--- src/rtl/sw_pkg.sv ---
// Shared types and constants for the stopwatch lap/split path.
package sw_pkg;

  localparam int unsigned DIGIT_W = 4;
  localparam int unsigned LAP_W   = 16;

  // Field offsets inside a stored lap word
  localparam int unsigned MIN_LSB = 12;
  localparam int unsigned ST_LSB  = 8;
  localparam int unsigned SU_LSB  = 4;
  localparam int unsigned TEN_LSB = 0;

  typedef enum logic {
    LIVE   = 1'b0,
    RECALL = 1'b1
  } state_e;

  typedef struct packed {
    logic [DIGIT_W-1:0] min;
    logic [DIGIT_W-1:0] st;
    logic [DIGIT_W-1:0] su;
    logic [DIGIT_W-1:0] ten;
  } lap_word_t;

  // Assemble a lap word from the four live digits
  function automatic lap_word_t pack_lap(input logic [DIGIT_W-1:0] min,
                                         input logic [DIGIT_W-1:0] st,
                                         input logic [DIGIT_W-1:0] su,
                                         input logic [DIGIT_W-1:0] ten);
    logic [LAP_W-1:0] w;
    w = (LAP_W'(min) << MIN_LSB) | (LAP_W'(st) << ST_LSB)
      | (LAP_W'(su) << SU_LSB) | (LAP_W'(ten) << TEN_LSB);
    return lap_word_t'(w);
  endfunction

endpackage

--- src/rtl/lap_regfile.sv ---
// Lap storage: DEPTH x LAP_W, one write port, one registered read port.
// The read register doubles as the display register: ld_en loads live digits,
// and a same-cycle write to the read address is forwarded.
module lap_regfile
  import sw_pkg::*;
#(
  parameter int unsigned DEPTH = 4,
  parameter int unsigned IDX_W = 2
) (
  input  logic             clk,
  input  logic             rst_n,
  input  logic             we,
  input  logic [IDX_W-1:0] waddr,
  input  lap_word_t        wdata,
  input  logic [IDX_W-1:0] raddr,
  input  logic             ld_en,
  input  lap_word_t        ld_data,
  output lap_word_t        rd_data
);

  lap_word_t mem_q [DEPTH];
  lap_word_t rd_data_d;
  lap_word_t rd_data_q;

  // Storage array, intentionally not reset
  always_ff @(posedge clk) begin
    if (we) mem_q[waddr] <= wdata;
  end

  // Read data select: live load, then write forwarding, then array
  always_comb begin
    rd_data_d = mem_q[raddr];
    if (we && (waddr == raddr)) rd_data_d = wdata;
    if (ld_en) rd_data_d = ld_data;
  end

  // Read/display register
  always_ff @(posedge clk or negedge rst_n) begin
    if (!rst_n) rd_data_q <= '0;
    else        rd_data_q <= rd_data_d;
  end

  assign rd_data = rd_data_q;

endmodule

--- src/rtl/lap_recorder.sv ---
// Lap/split memory between stopwatch core and display_mux.
// Optional feature macro: LAP_BLINK_EN (blinking decimal point while recalling).
module lap_recorder
  import sw_pkg::*;
#(
  parameter int unsigned DEPTH = 4,
  parameter int unsigned IDX_W = $clog2(DEPTH)
`ifdef LAP_BLINK_EN
  , parameter int unsigned BLINK_CYCLES = 25_000_000
`endif
) (
  input  logic               clk,
  input  logic               rst_n,
  input  logic               lap_p,
  input  logic               view_p,
  input  logic               clear_p,
  input  logic [DIGIT_W-1:0] live_min,
  input  logic [DIGIT_W-1:0] live_st,
  input  logic [DIGIT_W-1:0] live_su,
  input  logic [DIGIT_W-1:0] live_ten,
  output logic [DIGIT_W-1:0] hex3,
  output logic [DIGIT_W-1:0] hex2,
  output logic [DIGIT_W-1:0] hex1,
  output logic [DIGIT_W-1:0] hex0,
  output logic               recall,
  output logic [IDX_W:0]     lap_num,
  output logic [IDX_W:0]     lap_cnt,
  output logic               overflow,
  output logic               dp_blink
);

  localparam int unsigned      CNT_W    = IDX_W + 1;
  localparam logic [CNT_W-1:0] CNT_FULL = CNT_W'(DEPTH);

  state_e           state_q, state_d;
  logic [IDX_W-1:0] wr_ptr_q, wr_ptr_d;
  logic [IDX_W-1:0] rd_ptr_q, rd_ptr_d;
  logic [CNT_W-1:0] lap_cnt_q, lap_cnt_d;
  logic [CNT_W-1:0] lap_num_q, lap_num_d;
  logic             overflow_q, overflow_d;
  logic             dp_blink_q, dp_blink_d;
  logic             we_c;
  lap_word_t        live_word_c;
  lap_word_t        rd_word;

  assign live_word_c = pack_lap(live_min, live_st, live_su, live_ten);

  // Next-state: clear beats lap beats view; a lap in LIVE may still enter recall
  always_comb begin
    state_d    = state_q;
    wr_ptr_d   = wr_ptr_q;
    rd_ptr_d   = rd_ptr_q;
    lap_cnt_d  = lap_cnt_q;
    lap_num_d  = lap_num_q;
    overflow_d = overflow_q;
    we_c       = 1'b0;
    if (clear_p) begin
      state_d    = LIVE;
      wr_ptr_d   = '0;
      rd_ptr_d   = '0;
      lap_cnt_d  = '0;
      lap_num_d  = '0;
      overflow_d = 1'b0;
    end else begin
      if (lap_p) begin
        we_c     = 1'b1;
        wr_ptr_d = wr_ptr_q + IDX_W'(1);
        if (lap_cnt_q == CNT_FULL) overflow_d = 1'b1;
        else                       lap_cnt_d  = lap_cnt_q + CNT_W'(1);
      end
      unique case (state_q)
        LIVE: begin
          if (view_p && (lap_cnt_d != '0)) begin
            state_d   = RECALL;
            rd_ptr_d  = wr_ptr_d - IDX_W'(1);
            lap_num_d = CNT_W'(1);
          end
        end
        RECALL: begin
          if (lap_p) begin
            // Display stays on the same slot, which is now one lap older
            if (lap_num_q < lap_cnt_d) lap_num_d = lap_num_q + CNT_W'(1);
          end else if (view_p) begin
            if (lap_num_q < lap_cnt_q) begin
              rd_ptr_d  = rd_ptr_q - IDX_W'(1);
              lap_num_d = lap_num_q + CNT_W'(1);
            end else begin
              state_d   = LIVE;
              lap_num_d = '0;
            end
          end
        end
        default: state_d = LIVE;
      endcase
    end
  end

`ifdef LAP_BLINK_EN
  localparam int unsigned BLINK_W = (BLINK_CYCLES > 1) ? $clog2(BLINK_CYCLES) : 1;

  logic [BLINK_W-1:0] blink_cnt_q, blink_cnt_d;

  // Blink timer: lit on recall entry, toggles every BLINK_CYCLES, dark in LIVE
  always_comb begin
    blink_cnt_d = '0;
    dp_blink_d  = 1'b0;
    if (state_d == RECALL) begin
      if (state_q == LIVE) begin
        dp_blink_d = 1'b1;
      end else if (blink_cnt_q == BLINK_W'(BLINK_CYCLES - 1)) begin
        dp_blink_d = ~dp_blink_q;
      end else begin
        blink_cnt_d = blink_cnt_q + BLINK_W'(1);
        dp_blink_d  = dp_blink_q;
      end
    end
  end

  // Blink counter register
  always_ff @(posedge clk or negedge rst_n) begin
    if (!rst_n) blink_cnt_q <= '0;
    else        blink_cnt_q <= blink_cnt_d;
  end
`else
  // Decimal point simply mirrors recall
  always_comb begin
    dp_blink_d = (state_d == RECALL);
  end
`endif

  // Control and status registers
  always_ff @(posedge clk or negedge rst_n) begin
    if (!rst_n) begin
      state_q    <= LIVE;
      wr_ptr_q   <= '0;
      rd_ptr_q   <= '0;
      lap_cnt_q  <= '0;
      lap_num_q  <= '0;
      overflow_q <= 1'b0;
      dp_blink_q <= 1'b0;
    end else begin
      state_q    <= state_d;
      wr_ptr_q   <= wr_ptr_d;
      rd_ptr_q   <= rd_ptr_d;
      lap_cnt_q  <= lap_cnt_d;
      lap_num_q  <= lap_num_d;
      overflow_q <= overflow_d;
      dp_blink_q <= dp_blink_d;
    end
  end

  lap_regfile #(
    .DEPTH (DEPTH),
    .IDX_W (IDX_W)
  ) u_regfile (
    .clk     (clk),
    .rst_n   (rst_n),
    .we      (we_c),
    .waddr   (wr_ptr_q),
    .wdata   (live_word_c),
    .raddr   (rd_ptr_d),
    .ld_en   (state_d == LIVE),
    .ld_data (live_word_c),
    .rd_data (rd_word)
  );

  assign hex3     = rd_word.min;
  assign hex2     = rd_word.st;
  assign hex1     = rd_word.su;
  assign hex0     = rd_word.ten;
  assign recall   = (state_q == RECALL);
  assign lap_num  = lap_num_q;
  assign lap_cnt  = lap_cnt_q;
  assign overflow = overflow_q;
  assign dp_blink = dp_blink_q;

endmodule

--- config.mk ---
export PLATFORM = asap7
export DESIGN_NAME = lap_recorder
export DESIGN_NICKNAME = d
export VERILOG_FILES = /design/src/rtl/sw_pkg.sv /design/src/rtl/lap_regfile.sv /design/src/rtl/lap_recorder.sv
export SDC_FILE = /design/constraint.sdc
export NUM_CORES = 1
export LEC_CHECK = 0
export ABC_AREA = 1
export BUFFER_PORTS_ARGS = -buffer_cell BUFx2_ASAP7_75t_R
export CORE_UTILIZATION = 35
export CORNER = WC
export CTS_BUF_LIST = BUFx16f_ASAP7_75t_R
export DETAILED_ROUTE_END_ITERATION = 10
export GPL_TIMING_DRIVEN = 0
export PLACE_DENSITY = 0.62
export SLEW_MARGIN = 20
export SYNTH_ARGS = -nofsm -noshare
export SYNTH_HDL_FRONTEND = slang
export SYNTH_SLANG_ARGS = --single-unit
--- constraint.sdc ---
# times in ps, capacitances in fF
create_clock -name clk -period 640 [get_ports clk]
set_clock_uncertainty 5 [all_clocks]
set_input_delay 64 -clock clk [delete_from_list [all_inputs] [get_ports clk]]
set_output_delay 64 -clock clk [all_outputs]
set_load 2 [all_outputs]
==> results of run 1 <==
## synthesized netlist by cell type
| cell type | count | area (µm²) |
|---|---|---|
| BUFx3 | 3 | 0.262 |
| AOI22x1 | 1 | 0.146 |
| TIEHIx1 | 1 | 0.0437 |
| NAND3x1 | 7 | 1.12 |
| INVx6 | 2 | 0.233 |
| BUFx5 | 1 | 0.117 |
| BUFx12f | 4 | 1.05 |
| OAI21x1 | 44 | 5.13 |
| NAND2x2 | 23 | 3.35 |
| NOR2x1 | 136 | 11.9 |
| AO21x1 | 69 | 6.04 |
| AND2x2 | 3 | 0.262 |
| MAJx2 | 1 | 0.131 |
| XOR2x2 | 5 | 0.802 |
| OR3x1 | 1 | 0.0875 |
| OAI22x1 | 1 | 0.146 |
| NAND2x1 | 65 | 5.69 |
| NOR2x2 | 3 | 0.437 |
| OA211x2 | 2 | 0.233 |
| BUFx4f | 1 | 0.117 |
| AOI21x1 | 26 | 3.03 |
| DFFASRHQNx1 | 28 | 10.6 |
| INVx1 | 34 | 1.49 |
| XNOR2x1 | 1 | 0.175 |
| AND2x4 | 1 | 0.146 |
| AO32x1 | 1 | 0.117 |
| OA21x2 | 2 | 0.204 |
| BUFx6f | 7 | 1.02 |
| NOR3x1 | 3 | 0.481 |
| INVx2 | 4 | 0.233 |
| INVx4 | 1 | 0.0875 |
| BUFx2 | 17 | 1.24 |
| DFFHQNx1 | 64 | 18.7 |
| INVx3 | 2 | 0.146 |
| AND3x1 | 7 | 0.612 |
| XOR2x1 | 1 | 0.175 |
## per-layer routing
layer  routed length (µm)  part of all wire [%]
M3                    792                    50
M4                    115                   7.3
M2                    627                    40
M7                      0                     0
M5                     45                   2.8
M6                      0                     0
## area by class of cell
cell class / instances / area share [%]
flip-flops and latches: 92 / 33.1
plain buffers: 33 / 4.24
inverters: 43 / 2.47
repair buffers: 61 / 5.22
clock inverters: 6 / 0.709
well taps: 108 / 3.56
tie cells: 28 / 1.38
multi-input cells: 403 / 45.7
clock buffers: 10 / 3.63
## placed cells by master, fill, tap and decap left out, drive strengths merged
master	count
DFFASRHQN	28
NOR2	139
AOI22	1
NOR3	3
AND2	4
INV	48
OAI22	1
OA211	2
OR3	1
XNOR2	1
AND3	7
OA21	2
TIEHI	28
AO21	69
XOR2	6
NAND2	88
CKINVDC	1
DFFHQN	64
BUF	104
NAND3	7
AO32	1
MAJ	1
AOI21	26
OAI21	44
## metrics by stage
step / area [µm²] / util [%] / hold WS (ps)
finish: 88.5 / 41.5 / 23.1
global route: 88.5 / 41.5 / 23.4
CTS: 87.5 / 41.0 / 20.8
detailed placement: 83.3 / 39.0 / 94.1
global placement: 83.3 / 39.0 / 94.4
floorplan: 76.9 / - / 30.8
## worst max-delay path, delay by kind of cell, from the launching register on
kind	cells	cell delay [ps]
buffers and inverters	3	160
flip-flops	1	91
AND/OR/NAND/NOR	8	211
AO/OA/AOI/OAI	3	101
## state kept, by name (all words and copies together), names as in the netlist
name,count
dp_blink,1
u_regfile.mem_q,64
lap_cnt,3
u_regfile.rd_data,16
wr_ptr_q,2
lap_num,3
rd_ptr_q,2
overflow,1
## power breakdown
part | leakage [µW] | internal, µW | switching, µW
Sequential | 0.263 | 184 | 26.1
Combinational | 0.627 | 82.5 | 93.0
Clock | 0.0765 | 86.3 | 54.5
## cells by family after synthesis
group	after synthesis
AND/OR/NAND/NOR	249
flip-flops	92
buffers and inverters	76
XOR/XNOR	7
AO/OA/AOI/OAI	146
adder cells (fa/ha/maj)	1
other	1
## repair_timing
| item | in CTS | in global routing |
|---|---|---|
| setup buffers | 4 | 13 |
| gates cloned | 0 | 1 |
| resized for setup | 0 | 4 |
| pin swaps | 3 | 9 |
| setup endpoints to repair | 10 | 16 |
## how the worst max path moves through the flow
| stage | end | slack, ps | cells after the start |
|---|---|---|---|
| after floorplan | u_regfile.rd_data[0] | 43 | 14 |
| after global placement | u_regfile.rd_data[6] | -13 | 14 |
| after detailed placement | u_regfile.rd_data[6] | -18 | 14 |
| after CTS | u_regfile.rd_data[14] | 5 | 15 |
| after global routing | u_regfile.rd_data[7] | 3 | 15 |
| final | u_regfile.rd_data[11] | 29 | 14 |
==> flow_metrics.env, run 1 <==
export IMPL_seq_area_frac_synth_pct=38.7
export IMPL_fin_crit_sh_pct=95.4
export IMPL_cp_required_ps=668
export IMPL_p_leak_uw=0.966
export IMPL_groute_usage_overall_pct=7.03
export IMPL_crit_path_start_kind="flop"
export IMPL_gp_congestion=0.546
export IMPL_report_final_setup_viol=0
export IMPL_area_delta_synth_final_pct=16.8
export IMPL_die_area_um2=279
export IMPL_critPathArrivalTime_ps=639
export IMPL_cp_end_kind="flop"
export IMPL_die_w_um=16.7
export IMPL_grt_ovfl_total=0
export IMPL_relSlewSlack_pct=29.7
export IMPL_min_path_cells=2
export IMPL_hold_class="in -> reg"
export IMPL_status="finished clean"
export IMPL_ff2ff_setup_slack_ps=29
export IMPL_synth_compound_area_share_pct=19.9
export IMPL_die_h_um=16.7
export IMPL_synth_cell_types=36
export IMPL_min_to="lap_cnt[0]"
export IMPL_grt_pass1_vias=4639
export IMPL_peakVddDrop_uv=1960
export IMPL_cts_max_path_buffers=2
export IMPL_cap_violations=0
export IMPL_cp_common_cell="NAND2x1"
export IMPL_io_pins=46
export IMPL_worstReg2RegStart="lap_cnt[0]"
export IMPL_synth_fa_ha_area_share_pct=0.173
export IMPL_worstPathCellList="BUFx12 -> NAND3x1 -> NAND2x1 -> NAND2x1 -> OAI21x1 -> BUFx2 -> NAND3x1 -> OAI21x1 -> NOR2x2 -> BUFx5 -> OAI21x1 -> NAND2x1 -> NAND2x1 -> NAND2x2"
export IMPL_hold_buffers=0
export IMPL_dpl_hpwl_um=1100
export IMPL_firstDrtPassIters=4
export IMPL_synth_cells=572
export IMPL_setup_ws_ps=29.1
export IMPL_avgSynthCellArea_um2=0.132
export IMPL_powerDensity_nw_per_um2=5970
export IMPL_min_from="clear_p"
export IMPL_grt_pass1_wl_um=2460
export IMPL_synth_seq_cells=92
export IMPL_cts_sinks=92
export IMPL_synth_comb_area_leader="simple AND/OR/NAND/NOR gates"
export IMPL_grt_m2_usage_pct=16.5
export IMPL_numPortBuffers=44
export IMPL_dp_slack_ps=-18.4
export IMPL_grt_use_m4_pct=1.51
export IMPL_drtIter0Drc=110
export IMPL_routed_wl_um=1580
export IMPL_synth_simple_area_share_pct=31.8
export IMPL_multi_input_area_um2=40.4
export IMPL_setup_tns_ps=0
export IMPL_start_util_pct=35.5
export IMPL_max_stage_delay_ps=91
export IMPL_clock_root_buffer="BUFx16f"
export IMPL_coreArea_um2=213
export IMPL_slowest_stage="DFFASRHQNx1"
export IMPL_clk_pin_slew_ps=17
export IMPL_vias=4963
export IMPL_ant_nets=0
export IMPL_critical_path_class="reg -> reg"
export IMPL_grt_busiest_layer="M2"
export IMPL_remaining_drc_errors=0
export IMPL_final_hold_viol_count=0
export IMPL_clock_latency_ps=67
export IMPL_seq_area_um2=29.3
export IMPL_grtUsagem3_pct=13.8
export IMPL_dp_cells=751
export IMPL_period_needed_ps=611
export IMPL_grt_max_degree=29
export IMPL_final_cells=784
export IMPL_fillCellCount=1044
export IMPL_h_tree_depth=3
export IMPL_drive_gt1_share_pct=23.5
export IMPL_critPathLaunch="lap_cnt[0]"
export IMPL_cts_tree="done"
export IMPL_synth_xor_xnor_area_share_pct=1.52
export IMPL_fmax_mhz=1640
export IMPL_wl_per_cell_um=2.01
export IMPL_cp_max_fo=10
export IMPL_synth_area_um2=75.7
export IMPL_tightestPinTransition_ps=225
export IMPL_final_nets=692
export IMPL_num_rows=54
export IMPL_timing_rr_end="u_regfile.rd_data[11]"
export IMPL_finalMaxSlewViolations=0
export IMPL_cts_buffers_inserted=9
export IMPL_viasPerCell=6.33
export IMPL_rsz0062_at_grt="no"
export IMPL_yosysWarnings=1
export IMPL_reg2reg_depth=14
export IMPL_n_antenna_cell=0
export IMPL_power_uw=528
Note: power is estimated with default switching activity, not from simulation.
==> run 2, diff against run 1 <==
- BUFFER_PORTS_ARGS: -buffer_cell BUFx2_ASAP7_75t_R -> -buffer_cell BUFx3_ASAP7_75t_R
==> run 2 against run 1 <==
First-iteration DRC count fell by 17%. Combinational power barely moved. Sequential power barely moved. Fmax barely moved. Flip-flop and latch count did not move. Register-to-register slack barely moved.
==> flow_metrics.env, run 2 (synthesis gave the netlist of run 1 again) <==
export IMPL_cts_tree="done"
export IMPL_relSlewSlack_pct=53.7
export IMPL_grt_pass1_wl_um=2430
export IMPL_cp_end_kind="flop"
export IMPL_drtIter0Drc=91
export IMPL_critPathArrivalTime_ps=639
export IMPL_cp_required_ps=668
export IMPL_grt_pass1_vias=4672
export IMPL_hold_class="in -> async"
export IMPL_groute_usage_overall_pct=6.94
export IMPL_cap_violations=0
export IMPL_grt_max_degree=29
export IMPL_n_antenna_cell=0
export IMPL_cp_common_cell="OAI21x1"
export IMPL_crit_path_start_kind="flop"
export IMPL_cp_max_fo=10
export IMPL_clock_latency_ps=66
export IMPL_clk_pin_slew_ps=17
export IMPL_start_util_pct=35.5
export IMPL_crit_path_end="u_regfile.rd_data[9]"
export IMPL_remaining_drc_errors=0
export IMPL_cts_sinks=92
export IMPL_numPortBuffers=44
export IMPL_finalMaxSlewViolations=0
export IMPL_cts_buffers_inserted=9
export IMPL_drive_gt1_share_pct=23.3
export IMPL_dpl_hpwl_um=1090
export IMPL_ff2ff_setup_slack_ps=29
export IMPL_hold_buffers=0
export IMPL_cts_max_path_buffers=2
export IMPL_max_stage_delay_ps=102
export IMPL_critPathLaunch="lap_cnt[0]"
export IMPL_die_area_um2=279
export IMPL_period_needed_ps=611
export IMPL_tightestPinTransition_ps=148
export IMPL_num_rows=54
export IMPL_coreArea_um2=213
export IMPL_reg2reg_depth=16
export IMPL_registers_top_by_ff_count="u_regfile.mem_q"
export IMPL_fmax_mhz=1640
export IMPL_h_tree_depth=3
export IMPL_clock_root_buffer="BUFx16f"
export IMPL_io_pins=46
export IMPL_placed_cell_area_um2=83.9
export IMPL_powerDensity_nw_per_um2=5980
export IMPL_firstDrtPassIters=4
export IMPL_routed_wl_um=1570
export IMPL_grt_ovfl_total=0
export IMPL_die_w_um=16.7
export IMPL_p_leak_uw=0.992
export IMPL_die_h_um=16.7
export IMPL_fin_crit_sh_pct=95.5
export IMPL_gp_congestion=0.544
export IMPL_ant_nets=0
export IMPL_post_route_util_pct=41.7
export IMPL_viasPerCell=6.33
export IMPL_final_hold_viol_count=0
export IMPL_seq_area_um2=29.3
export IMPL_vias=4949
export IMPL_timing_rr_end="u_regfile.rd_data[9]"
export IMPL_peakVddDrop_uv=2160
export IMPL_fillCellCount=1057
export IMPL_worstPathCellList="BUFx12f -> INVx6 -> OAI21x1 -> OAI21x1 -> NAND2x1 -> OAI21x1 -> BUFx2 -> NAND3x1 -> OAI21x1 -> NOR2x2 -> INVx6 -> BUFx12f -> OAI21x1 -> NAND2x1 -> NAND2x1 -> NAND2x2"
export IMPL_area_delta_synth_final_pct=17.5
export IMPL_slowest_stage="DFFASRHQNx1"
export IMPL_final_nets=690
export IMPL_fin_area_um2=89.0
export IMPL_status="finished clean"
export IMPL_multi_input_area_um2=40.4
export IMPL_critical_path_class="reg -> reg"
export IMPL_final_common_cell="NOR2x1"
export IMPL_largest_reg_flops=64
export IMPL_mostFrequentLayoutCells="NOR2x1, AO21x1, NAND2x1"
export IMPL_wl_per_cell_um=2.00
export IMPL_worstReg2RegStart="lap_cnt[0]"
export IMPL_report_final_setup_viol=0
## run 2: changes by cell type in the layout (fill, tap and decap cells not counted), sizes merged
cell  delta
BUF      -2
## run 2: where the power goes
part / internal, µW / switching (µW)
clock: 86.9 / 55.9
sequential: 184 / 26.3
combinational: 85.1 / 93.0
total: 356 / 175
## run 2: critical path, delay by kind of cell, from the launching register on
| kind | cells | cell delay [ps] |
|---|---|---|
| buffers and inverters | 5 | 171 |
| AND/OR/NAND/NOR | 6 | 151 |
| AO/OA/AOI/OAI | 5 | 139 |
| flip-flops | 1 | 102 |
## run 2: area by class of cell
cell class	count	share of cell area [%]
multi-input cells	403	45.4
flip-flops and latches	92	32.9
repair buffers	59	5.67
plain buffers	33	4.31
clock buffers	10	3.60
well taps	108	3.54
inverters	43	2.46
tie cells	28	1.38
clock inverters	6	0.753
## run 2: how the worst min path moves through the flow
stage | endpoint | depth (start not counted) | slack (ps) | startpoint
after global placement | u_regfile.rd_data[7] | 1 | 89 | rst_n
after global routing | u_regfile.rd_data[10] | 1 | 16 | rst_n
after detailed placement | u_regfile.rd_data[12] | 1 | 91 | rst_n
final | u_regfile.rd_data[12] | 1 | 13 | rst_n
after floorplan | dp_blink | 0 | 31 | rst_n
after CTS | u_regfile.rd_data[9] | 1 | 15 | rst_n
## run 2: metrics by stage
step,instances,setup TNS [ps],setup slack (ps),power [µW],hold WS [ps]
CTS,771,0,9.75,533,15.1
global route,782,-0.374,-0.374,549,15.5
global placement,751,-119,-13.2,387,89.4
finish,782,0,29.1,532,13.0
floorplan,599,0,43.3,357,30.8
detailed placement,751,-187,-20.7,390,90.8
## run 2: timing repair
item / CTS / global route
pin swaps: 3 / 3
endpoints found under the setup margin: 10 / 14
gates cloned: 0 / 0
resized for setup: 0 / 1
setup buffers: 4 / 11
## run 2: per-layer routing
layer / vias up / GRT usage (%) / wire (µm)
M1: 1978 / - / -
M2: 2720 / 16.3 / 647
M3: 214 / 14.0 / 778
M4: 37 / 1.31 / 96
M5: 0 / 2.18 / 43
M6: 0 / 0 / 0
M7: - / 0 / 0
==> run 3, diff against run 2 <==
- CORE_ASPECT_RATIO: default -> 0.7
==> run 3 against run 2 <==
First-iteration DRC count down 36%. Via count up 3.9%. Power down 0.23%. Die area up 0.34%. Core utilization about the same. Fmax down 0.86%. Largest cell class unchanged. Cell area about the same. Combinational power about the same. Non-clock buffer count up 2.
==> flow_metrics.env, run 3 (synthesis gave the netlist of run 1 again) <==
export IMPL_status="finished clean"
export IMPL_p_leak_uw=0.996
export IMPL_gp_congestion=0.556
export IMPL_vias=5144
export IMPL_cts_max_path_buffers=2
export IMPL_cts_buffers_inserted=9
export IMPL_area_delta_synth_final_pct=17.4
export IMPL_io_pins=46
export IMPL_p_int_uw=351
export IMPL_final_cells=766
export IMPL_fin_crit_sh_pct=96.3
export IMPL_power_frac_comb_pct=33.8
export IMPL_largest_reg_flops=64
export IMPL_registers_top_by_ff_count="u_regfile.mem_q"
export IMPL_cp_required_ps=669
export IMPL_finalMaxSlewViolations=0
export IMPL_die_w_um=19.6
export IMPL_mostFrequentLayoutCells="NOR2x1, AO21x1, NAND2x1"
export IMPL_start_util_pct=35.5
export IMPL_cp_max_fo=10
export IMPL_dp_cells=733
export IMPL_cp_end_kind="flop"
export IMPL_drive_gt1_share_pct=23.5
export IMPL_clock_root_buffer="BUFx16f"
export IMPL_dpl_hpwl_um=1130
export IMPL_period_needed_ps=616
export IMPL_critical_path_class="reg -> reg"
export IMPL_firstDrtPassIters=3
export IMPL_peakVddDrop_uv=1820
export IMPL_p_sw_uw=180
export IMPL_hold_buffers=0
export IMPL_n_antenna_cell=0
export IMPL_rsz0062_at_grt="no"
export IMPL_power_frac_clock_pct=26.5
export IMPL_grt_pass1_vias=4899
export IMPL_fillCellCount=1027
export IMPL_cap_violations=0
export IMPL_clock_latency_ps=68
export IMPL_final_common_cell="NOR2x1"
export IMPL_die_area_um2=280
export IMPL_num_rows=45
export IMPL_groute_usage_overall_pct=7.25
export IMPL_routed_wl_um=1620
export IMPL_dp_slack_ps=-29.9
export IMPL_final_hold_viol_count=0
export IMPL_viasPerCell=6.72
export IMPL_final_nets=692
export IMPL_cts_sinks=92
export IMPL_fmax_mhz=1620
export IMPL_sw_frac_of_total_pct=33.8
export IMPL_report_final_setup_viol=0
export IMPL_grt_pass1_wl_um=2530
export IMPL_tightestPinTransition_ps=144
export IMPL_remaining_drc_errors=0
export IMPL_ant_nets=0
export IMPL_p_seq_share_pct=39.6
export IMPL_crit_path_start_kind="flop"
export IMPL_coreArea_um2=213
export IMPL_setup_ws_ps=23.8
export IMPL_h_tree_depth=3
export IMPL_relSlewSlack_pct=54.9
export IMPL_clk_pin_slew_ps=18
export IMPL_powerDensity_nw_per_um2=5970
export IMPL_cts_tree="done"
export IMPL_critPathArrivalTime_ps=645
export IMPL_numPortBuffers=44
export IMPL_drtIter0Drc=58
export IMPL_grt_ovfl_total=0
export IMPL_die_h_um=14.3
export IMPL_wl_per_cell_um=2.12
export IMPL_hold_class="in -> async"
export IMPL_grt_max_degree=29
## run 3: power groups by stage
stage	sequential (µW)	clock, µW	combinational [µW]
after global routing	213	147	190
after floorplan	211	0	146
after CTS	211	142	178
after detailed placement	214	0	176
after global placement	213	0	174
final	211	141	180
## run 3: metal layers
layer  routed length [µm]  vias to the layer above  part of all wire, %  track usage (%)
M2                    724                     2875                   45             18.2
M7                      0                        -                    0                0
M1                      -                     1981                    -                -
M6                      0                        0                    0                0
M5                     39                        0                  2.4             1.82
M4                    125                       42                  7.7             2.28
M3                    732                      246                   45             13.2
## run 3: area by class of cell
type	instances	area, µm²	area share [%]
clock inverter	7	1.28	1.44
buffer	33	3.86	4.34
multi-input combinational	403	40.4	45.4
clock buffer	9	2.89	3.25
tie	28	1.22	1.38
inverter	43	2.19	2.46
sequential	92	29.3	32.9
timing repair buffer	61	5.18	5.82
tap	90	2.62	2.95
## run 3: stage by stage
step	power (µW)	setup TNS (ps)	hold slack [ps]	area, µm²	util [%]
after CTS	531	0	14.8	87.9	41.2
final	531	0	12.4	88.9	41.7
after global routing	549	0	15.1	88.9	41.7
after detailed placement	390	-283	89.7	83.4	39.1
after global placement	387	-193	89.6	83.4	39.1
after floorplan	357	0	30.8	76.9	-
## run 3: worst max-delay path: stages (launching register included)
cell and delay [ps]:
DFFASRHQNx1 103, BUFx12f 44, INVx6 14, OAI21x1 15
OAI21x1 36, NAND2x1 26, OAI21x1 44, NOR2x1 30
AOI21x1 25, BUFx6f 41, NAND2x2 33, BUFx6f 46
NOR2x1 22, OAI21x1 19, NAND2x1 23, NAND2x1 21
NAND2x2 22
## run 3: final timing paths
| check | startpoint | end | slack, ps | cells past startpoint |
|---|---|---|---|---|
| max in group asynchronous | rst_n | u_regfile.rd_data[13] | 581 | 1 |
| min reg2reg | u_regfile.mem_q[0][6] | u_regfile.mem_q[0][6] | 106 | 2 |
| max | lap_cnt[0] | u_regfile.rd_data[6] | 24 | 16 |
| max reg2reg | lap_cnt[0] | u_regfile.rd_data[6] | 24 | 16 |
| min in group clk | clear_p | lap_cnt[2] | 22 | 2 |
| min | rst_n | lap_num[2] | 12 | 1 |
## run 3: repair_timing
action,in CTS,in global routing
setup buffers,5,12
pin swaps,3,3
resized for setup,0,2
gates cloned,0,0
endpoints found under the setup margin,11,16
